<file path="config.mk">
export PLATFORM = asap7
export DESIGN_NAME = jacobi_pivot_search_flat
export DESIGN_NICKNAME = d
export VERILOG_FILES = /design/src/rtl/jacobi_pkg.sv /design/src/rtl/jacobi_pivot_search_if.sv /design/src/rtl/jacobi_abs_sat.sv /design/src/rtl/jacobi_pivot_search.sv /design/src/flat_wrapper.sv
export SDC_FILE = /design/constraint.sdc
export NUM_CORES = 2
export LEC_CHECK = 0
export ABC_AREA = 1
export BUFFER_PORTS_ARGS = -buffer_cell BUFx2_ASAP7_75t_R
export CORE_AREA = 3 3 59.7 48.6
export CORNER = BC
export CTS_CLUSTER_DIAMETER = 8
export DETAILED_ROUTE_END_ITERATION = 6
export DIE_AREA = 0 0 62.7 51.6
export PLACE_DENSITY = 0.71
export SYNTH_ARGS = -nofsm -noshare
export SYNTH_HDL_FRONTEND = slang
export SYNTH_SLANG_ARGS = --single-unit
</file>
<file path="constraint.sdc">
# times in ps, capacitances in fF
create_clock -name clk -period 4340 [get_ports clk]
set_clock_uncertainty 10 [all_clocks]
set_input_delay 0 -clock clk [delete_from_list [all_inputs] [get_ports clk]]
set_output_delay 0 -clock clk [all_outputs]
set_load 5 [all_outputs]
</file>
<file path="src/rtl/jacobi_pkg.sv">
// rtl/jacobi_pkg.sv - shared dimensions, state encoding and row slicing for the Jacobi eigen flow
package jacobi_pkg;
    localparam int N     = 32;
    localparam int W     = 32;
    localparam int IDX_W = $clog2(N);
    localparam int CNT_W = $clog2(N * (N - 1) / 2 + 1);

    typedef enum logic [1:0] {
        IDLE = 2'd0,
        SCAN = 2'd1,
        DONE = 2'd2
    } state_t;

    // Column 0 sits in the MSBs of a packed row.
    function automatic int elem_msb(input int j);
        return N * W - 1 - W * j;
    endfunction
endpackage

</file>
<file path="src/rtl/jacobi_pivot_search_if.sv">
// rtl/jacobi_pivot_search_if.sv - row input and pivot result bundle (large_count under JACOBI_PIVOT_COUNT_EN)
interface jacobi_pivot_search_if;
    import jacobi_pkg::*;

    logic [N*W-1:0]   row_data;
    logic [IDX_W-1:0] row_index;
    logic             row_valid;
    logic             row_ready;
    logic [IDX_W-1:0] pivot_p;
    logic [IDX_W-1:0] pivot_q;
    logic [W-1:0]     pivot_val;
    logic             converged;
    logic             seq_error;
    logic             pivot_valid;
    logic             pivot_ready;
`ifdef JACOBI_PIVOT_COUNT_EN
    logic [CNT_W-1:0] large_count;
`endif

    modport slave (
        input  row_data, row_index, row_valid, pivot_ready,
        output row_ready, pivot_p, pivot_q, pivot_val, converged, seq_error, pivot_valid
`ifdef JACOBI_PIVOT_COUNT_EN
        , output large_count
`endif
    );

    modport master (
        output row_data, row_index, row_valid, pivot_ready,
        input  row_ready, pivot_p, pivot_q, pivot_val, converged, seq_error, pivot_valid
`ifdef JACOBI_PIVOT_COUNT_EN
        , input large_count
`endif
    );
endinterface

</file>
<file path="src/rtl/jacobi_abs_sat.sv">
// rtl/jacobi_abs_sat.sv - combinational saturating absolute value of a signed element
module jacobi_abs_sat
    import jacobi_pkg::*;
(
    input  logic [W-1:0] x,
    output logic [W-1:0] y
);
    always_comb begin
        y = x;
        if (x[W-1]) begin
            // The most negative value has no positive twin; clamp to the largest positive.
            if (x == {1'b1, {(W-1){1'b0}}})
                y = {1'b0, {(W-1){1'b1}}};
            else
                y = -x;
        end
    end
endmodule

</file>
<file path="src/rtl/jacobi_pivot_search.sv">
// rtl/jacobi_pivot_search.sv - largest off-diagonal pivot search over streamed rows (optional JACOBI_PIVOT_COUNT_EN)
module jacobi_pivot_search
    import jacobi_pkg::*;
#(
    parameter logic [W-1:0] THRESH = 32'd1
) (
    input  logic                 clk,
    input  logic                 reset,
    jacobi_pivot_search_if.slave bus
);
    state_t           state, state_next;
    logic [IDX_W-1:0] expected, cur_row, col;
    logic [N*W-1:0]   row_reg;
    logic [W-1:0]     elem, elem_abs;
    logic [W-1:0]     max_abs, max_val;
    logic [IDX_W-1:0] max_p, max_q;
    logic             seq_error;
    logic             row_accept, row_reject, last_row, last_col, cmp_en, take_new, handshake;

    assign row_accept = (state == IDLE) && bus.row_valid && (bus.row_index == expected);
    assign row_reject = (state == IDLE) && bus.row_valid && (bus.row_index != expected);
    assign last_row   = (cur_row == IDX_W'(N - 1));
    assign last_col   = last_row || (col == IDX_W'(N - 1));
    // The last row has no upper elements, so its single SCAN cycle never compares.
    assign cmp_en     = (state == SCAN) && !last_row;
    assign elem       = row_reg[elem_msb(int'(col)) -: W];
    assign take_new   = cmp_en && (elem_abs > max_abs);
    assign handshake  = (state == DONE) && bus.pivot_ready;

    jacobi_abs_sat u_abs (
        .x (elem),
        .y (elem_abs)
    );

    always_ff @(posedge clk or posedge reset) begin
        if (reset)
            state <= IDLE;
        else
            state <= state_next;
    end

    always_comb begin
        state_next = state;
        case (state)
            IDLE: if (row_accept) state_next = SCAN;
            SCAN: if (last_col)   state_next = last_row ? DONE : IDLE;
            DONE: if (bus.pivot_ready) state_next = IDLE;
            default: state_next = IDLE;
        endcase
    end

    always_ff @(posedge clk or posedge reset) begin
        if (reset) begin
            expected  <= '0;
            cur_row   <= '0;
            col       <= '0;
            row_reg   <= '0;
            max_abs   <= '0;
            max_val   <= '0;
            max_p     <= '0;
            max_q     <= IDX_W'(1);
            seq_error <= 1'b0;
        end else begin
            if (row_accept) begin
                row_reg <= bus.row_data;
                cur_row <= bus.row_index;
                col     <= bus.row_index + 1'b1;
            end
            if (row_reject)
                seq_error <= 1'b1;
            if (state == SCAN) begin
                col <= col + 1'b1;
                if (last_col && !last_row)
                    expected <= expected + 1'b1;
            end
            if (take_new) begin
                max_abs <= elem_abs;
                max_val <= elem;
                max_p   <= cur_row;
                max_q   <= col;
            end
            if (handshake) begin
                expected <= '0;
                max_abs  <= '0;
                max_val  <= '0;
                max_p    <= '0;
                max_q    <= IDX_W'(1);
            end
        end
    end

    // Result fields read as zero outside DONE so reset and idle present a clean bus.
    assign bus.row_ready   = (state == IDLE);
    assign bus.pivot_valid = (state == DONE);
    assign bus.pivot_p     = (state == DONE) ? max_p   : '0;
    assign bus.pivot_q     = (state == DONE) ? max_q   : '0;
    assign bus.pivot_val   = (state == DONE) ? max_val : '0;
    assign bus.converged   = (state == DONE) && (max_abs < THRESH);
    assign bus.seq_error   = seq_error;

`ifdef JACOBI_PIVOT_COUNT_EN
    logic [CNT_W-1:0] large_cnt;

    always_ff @(posedge clk or posedge reset) begin
        if (reset)
            large_cnt <= '0;
        else if (handshake)
            large_cnt <= '0;
        else if (cmp_en && (elem_abs >= THRESH))
            large_cnt <= large_cnt + 1'b1;
    end

    assign bus.large_count = (state == DONE) ? large_cnt : '0;
`endif
endmodule

</file>
<file path="src/flat_wrapper.sv">
// flat-port wrapper written by rule: the top's interface ports become plain ports
module jacobi_pivot_search_flat import jacobi_pkg::*;
#(
    parameter logic [W-1:0] THRESH = 32'd1
)
  (clk, reset, bus_row_data, bus_row_index, bus_row_valid, bus_pivot_ready, bus_row_ready, bus_pivot_p, bus_pivot_q, bus_pivot_val, bus_converged, bus_seq_error, bus_pivot_valid);
  jacobi_pivot_search_if bus_i ();
  input  logic clk;
  input  logic reset;
  input wire logic [$bits(bus_i.row_data)-1:0] bus_row_data;
  input wire logic [$bits(bus_i.row_index)-1:0] bus_row_index;
  input wire logic [$bits(bus_i.row_valid)-1:0] bus_row_valid;
  input wire logic [$bits(bus_i.pivot_ready)-1:0] bus_pivot_ready;
  output wire logic [$bits(bus_i.row_ready)-1:0] bus_row_ready;
  output wire logic [$bits(bus_i.pivot_p)-1:0] bus_pivot_p;
  output wire logic [$bits(bus_i.pivot_q)-1:0] bus_pivot_q;
  output wire logic [$bits(bus_i.pivot_val)-1:0] bus_pivot_val;
  output wire logic [$bits(bus_i.converged)-1:0] bus_converged;
  output wire logic [$bits(bus_i.seq_error)-1:0] bus_seq_error;
  output wire logic [$bits(bus_i.pivot_valid)-1:0] bus_pivot_valid;
  assign bus_i.row_data = bus_row_data;
  assign bus_i.row_index = bus_row_index;
  assign bus_i.row_valid = bus_row_valid;
  assign bus_i.pivot_ready = bus_pivot_ready;
  assign bus_row_ready = bus_i.row_ready;
  assign bus_pivot_p = bus_i.pivot_p;
  assign bus_pivot_q = bus_i.pivot_q;
  assign bus_pivot_val = bus_i.pivot_val;
  assign bus_converged = bus_i.converged;
  assign bus_seq_error = bus_i.seq_error;
  assign bus_pivot_valid = bus_i.pivot_valid;
  jacobi_pivot_search #(.THRESH(THRESH)) u_core (.clk(clk), .reset(reset), .bus(bus_i));
endmodule
</file>
==> impl_results.html <==
<table>
<tr><th>Metric</th><th>Value</th></tr>
<tr><th colspan="2">Worst hold path</th></tr>
<tr><td>Hold_sp</td><td>bus_row_data[404]</td></tr>
<tr><td>Path class of the lowest-slack min-delay path</td><td>in2reg</td></tr>
<tr><th colspan="2">Synth</th></tr>
<tr><td>Post-Syn Area per Cell</td><td>0.132 µm²</td></tr>
<tr><td>Flip-flop and latch count after synthesis</td><td>roughly 1100</td></tr>
<tr><td>Dominant cells by area after synthesis</td><td>DFFASRHQNx1 41%, NOR2x1 11%, AO21x1 9.3%</td></tr>
<tr><td>Top-area cell type share of the netlist area</td><td>41.3%</td></tr>
<tr><td>Number of warnings reported in the yosys synthesis log</td><td>1</td></tr>
<tr><td>Cell Area, Synth</td><td>around 0.0010 mm²</td></tr>
<tr><td>Area leader, netlist</td><td>DFFASRHQNx1</td></tr>
<tr><td>Cell with the most instances after synthesis</td><td>NOR2x1</td></tr>
<tr><td>Main synth FF type</td><td>DFFASRHQNx1</td></tr>
<tr><td>Instance count of the mapped netlist</td><td>between 7000 and 8000</td></tr>
<tr><td>Proportion of synthesized chip area in sequential cells</td><td>approximately two fifths</td></tr>
<tr><td>Most numerous cell types in the synthesized netlist</td><td>1235 x NOR2x1, 1115 x DFFASRHQNx1, 1088 x AO21x1, 878 x INVx1, 722 x AOI21x1</td></tr>
<tr><td>Unique masters post-synth</td><td>38</td></tr>
<tr><td>Share of flip-flops with an asynchronous set or reset after synthesis</td><td>100%</td></tr>
<tr><th colspan="2">Run status</th></tr>
<tr><td>Run status</td><td>finished with violations</td></tr>
<tr><td>Violations in the final reports</td><td>hold timing, slew limit</td></tr>
<tr><th colspan="2">Placed design</th></tr>
<tr><td>Last weighted congestion value of the routability-driven placer</td><td>~0.64</td></tr>
<tr><td>Number of buffers inserted by port buffering</td><td>1078</td></tr>
<tr><td>HPWL after detailed placement</td><td>just under 30000 µm</td></tr>
<tr><td>Cells after DPL</td><td>9983</td></tr>
<tr><td>Worst slack at placement</td><td>3368 ps</td></tr>
<tr><th colspan="2">Routing</th></tr>
<tr><td>Per-cell routed wire length</td><td>3.22 µm</td></tr>
<tr><td>Detailed-routing iteration count for the pre-antenna-repair pass</td><td>5</td></tr>
<tr><td>Via-per-instance ratio</td><td>7.44</td></tr>
<tr><td>Remaining antenna violation count</td><td>0</td></tr>
<tr><td>Post-route DRC</td><td>0</td></tr>
<tr><td>Final WL</td><td>around 47000 µm</td></tr>
<tr><td>Routed via count</td><td>109000</td></tr>
<tr><td>Violation count after the first detailed-route iteration</td><td>2435</td></tr>
<tr><th colspan="2">Worst setup path</th></tr>
<tr><td>Reg-to-reg critical path startpoint</td><td>u_core.col[0]$_DFFE_PP0P_</td></tr>
<tr><td>Setup crit start</td><td>u_core.col[0]$_DFFE_PP0P_</td></tr>
<tr><td>Kind of end point of the critical path</td><td>flop</td></tr>
<tr><td>Largest stage delay on the critical path</td><td>between 70 and 80 ps</td></tr>
<tr><td>Kind of start point of the critical path</td><td>flop</td></tr>
<tr><td>Maximum net fanout on the critical path</td><td>72</td></tr>
<tr><td>Flop-to-flop setup slack</td><td>3255 ps</td></tr>
<tr><td>Required time at the worst-slack endpoint</td><td>about 4400 ps</td></tr>
<tr><td>WP data arrival</td><td>between 1000 and 1500 ps</td></tr>
<tr><td>Critical path's slowest cell</td><td>DFFASRHQNx1</td></tr>
<tr><td>WP buf/inv</td><td>7</td></tr>
<tr><td>Kind of cell adding the most delay to the critical path</td><td>simple AND/OR/NAND/NOR gates</td></tr>
<tr><td>Crit Path Class</td><td>reg2reg</td></tr>
<tr><th colspan="2">Finish</th></tr>
<tr><td>Area growth from synthesis to layout</td><td>47.8%</td></tr>
<tr><td>Final cell count without fillers</td><td>about 15000</td></tr>
<tr><td>Final Util</td><td>about three fifths</td></tr>
<tr><td>Flip-flop count of the largest register after layout</td><td>approximately 1000</td></tr>
<tr><td>Fin nets</td><td>about 15000</td></tr>
<tr><td>Ratio of cells with drive above 1 in the final layout</td><td>42.4%</td></tr>
<tr><td>Filler cell count</td><td>approximately 11000</td></tr>
<tr><td>Antenna diode count</td><td>0</td></tr>
<tr><th colspan="2">Timing</th></tr>
<tr><td>Tmin final</td><td>~1100 ps</td></tr>
<tr><td>Sum Neg Setup Slack</td><td>0 ps</td></tr>
<tr><td>Post-route setup slack</td><td>3255 ps</td></tr>
<tr><td>Final count of pins violating max slew</td><td>~140</td></tr>
<tr><td>Unrepaired setup endpoints after global routing</td><td>no</td></tr>
<tr><td>Worst hold-check slack</td><td>-52.1 ps</td></tr>
<tr><td>Actual slew at the worst max-slew pin</td><td>approximately 360 ps</td></tr>
<tr><td>Count of final setup violators</td><td>0</td></tr>
<tr><td>Period Utilization, post-route</td><td>between 20% and 30%</td></tr>
<tr><td>Number of endpoints with negative hold slack in the final report</td><td>851</td></tr>
<tr><td>Slew headroom</td><td>-11.7%</td></tr>
<tr><td>Achievable frequency</td><td>slightly above 900 MHz</td></tr>
<tr><th colspan="2">Pwr</th></tr>
<tr><td>Power per Cell Area</td><td>1760 mW/mm²</td></tr>
<tr><td>Total leakage power</td><td>between 800 and 900 nW</td></tr>
<tr><td>Worst vdd rail ir drop</td><td>approximately 1.0 mV</td></tr>
<tr><td>Power consumption</td><td>approximately 2.7 mW</td></tr>
<tr><th colspan="2">Clock tree</th></tr>
<tr><td>Number of buffers between clock root and the deepest sink</td><td>3</td></tr>
<tr><td>Total CTS buffers</td><td>99</td></tr>
<tr><td>Clock insertion delay at the later pin of the skew report</td><td>96 ps</td></tr>
<tr><td>Number of levels the H-tree was split into</td><td>3</td></tr>
<tr><td>Sink Count</td><td>1115</td></tr>
<tr><td>Root cell of the clock tree</td><td>BUFx16f</td></tr>
<tr><td>TritonCTS clock tree</td><td>built</td></tr>
<tr><td>Post-CTS resize count</td><td>0</td></tr>
<tr><td>Clock transition at the registers of the reported paths</td><td>20 ps</td></tr>
<tr><th colspan="2">Global routing</th></tr>
<tr><td>Wire length of the first global-routing pass</td><td>~56000 µm</td></tr>
<tr><td>Largest net degree at the start of global routing</td><td>between 100 and 150</td></tr>
<tr><td>Via count of the first global-routing pass</td><td>81600</td></tr>
<tr><td>Total global-route track usage</td><td>between 10 and 15%</td></tr>
<tr><td>Sum of overflow across all layers after global routing</td><td>0</td></tr>
<tr><th colspan="2">Floorplan</th></tr>
<tr><td>X dimension of the die</td><td>roughly 63 µm</td></tr>
<tr><td>Core Box Area</td><td>about 0.0026 mm²</td></tr>
<tr><td>Number of placement rows</td><td>approximately 170</td></tr>
<tr><td>Overall die height</td><td>51.6 µm</td></tr>
<tr><td>Number of I/O pins</td><td>approximately 1100</td></tr>
<tr><td>Floorplan die area</td><td>approximately 0.0032 mm²</td></tr>
<tr><td>Starting density of the core</td><td>about two fifths</td></tr>
<tr><th colspan="2">Run</th></tr>
<tr><td>Number of max-cap violations</td><td>0</td></tr>
</table>
## through the flow
stage | instance area [µm²] | hold WS [ps]
final | 1510 | -52.1
after global routing | 1510 | -59.2
after CTS | 1330 | -93.5
after detailed placement | 1120 | 4.92
after global placement | 1120 | 4.81
after floorplan | 1070 | -7.08
## area by class of cell
type,instances,area [µm²],area share [%]
clock inverter,68,14.8,0.977
clock buffer,115,46.0,3.05
sequential,1115,423,28.0
tap,506,14.8,0.976
timing repair buffer,5671,419,27.7
inverter,885,39.3,2.60
tie,1115,48.8,3.23
multi-input combinational,5182,506,33.5
## routing by layer
metal / routed length [µm] / GRT usage [%] / vias up
M4: 8830 / 9.26 / 2409
M2: 12500 / 29.1 / 56800
M1: - / - / 36600
M5: 4050 / 6.62 / 106
M7: 100 / 0.0817 / -
M3: 21700 / 25.9 / 13200
M6: 58 / 0.103 / 32
## worst register-to-register path, stage delays in order, from the launching register on
cell and delay [ps]:
DFFASRHQNx1 71, BUFx3 49, BUFx3 89, BUFx6f 86
BUFx3 113, NAND2x1 76, NAND2x1 11, AOI21x1 11
OAI21x1 12, AOI21x1 21, NOR2x1 42, NAND2x2 31
NOR2x2 15, NAND2x2 16, NOR3x1 15, NAND2x2 55
NAND2x1 43, XNOR2x2 30, NOR2x1 17, NAND3x1 20
INVx1 10, NAND2x1 13, INVx1 11, AOI21x1 15
OAI21x1 18, NAND2x2 66, BUFx3 66, OAI21x1 37
## timing repair
action	CTS	global route
hold endpoints to repair	1157	1093
hold buffers	2036	2447
setup buffers	0	0
## report_power, final
group          switching, mW  internal (mW)
Sequential            0.0849          0.474
Combinational          0.936          0.621
Clock                  0.202          0.338
Total                   1.22           1.43
## final timing paths
| kind | endpoint | cells past startpoint |
|---|---|---|
| setup / recovery | u_core.max_abs[4]$_DFFE_PP0P_ | 27 |
| hold reg to reg | u_core.max_p[1]$_DFFE_PP0P_ | 1 |
| min in group asynchronous | u_core.row_reg[185]$_DFFE_PP0P_ | 8 |
| hold / removal | u_core.row_reg[404]$_DFFE_PP0P_ | 5 |
| setup reg to reg | u_core.max_abs[4]$_DFFE_PP0P_ | 27 |
| max in group asynchronous | u_core.row_reg[593]$_DFFE_PP0P_ | 11 |
## cells by family (layout without fill, tap and decap cells)
| family | count (synthesis) | count (layout) | synth area share (%) |
|---|---|---|---|
| other | 1 | 1115 | 0.00428 |
| AO/OA/AOI/OAI | 2538 | 2538 | 25.9 |
| AND/OR/NAND/NOR | 2608 | 2608 | 23.0 |
| buffers and inverters | 1471 | 6739 | 9.24 |
| flip-flops | 1115 | 1115 | 41.3 |
| XOR/XNOR | 36 | 36 | 0.566 |
## cells in the final DEF, fill, tap and decap left out, types with 4 or more instances in the layout
master        netlist  routed
NOR2x1           1235    1235
BUFx6f             61      36
XOR2x2             25      25
BUFx12              0       5
INVx2               5       4
NAND3x1            39      39
CKINVDCx5p33        0       5
BUFx3              76      64
NAND2x1           701     701
BUFx24              0      99
BUFx8               0       5
XNOR2x2            10      10
BUFx2             341    5566
NOR2x2             14      14
BUFx16f             0      10
INVx3               0      16
AND3x1            515     514
AOI211x1            7       7
OA21x2             12      12
AND4x1              7       7
NOR3x1             16      16
INVx4               1       5
AO21x1           1088    1088
CKINVDCx6p67        0      12
INVx1             878     873
DFFASRHQNx1      1115    1115
AOI21x1           722     722
OAI21x1           705     705
AND2x2             43      42
INVx5               1      18
AND5x1              4       4
OR2x2               6       6
NAND2x2            22      22
TIEHIx1             1    1115
(Power assumes the default switching activity.)
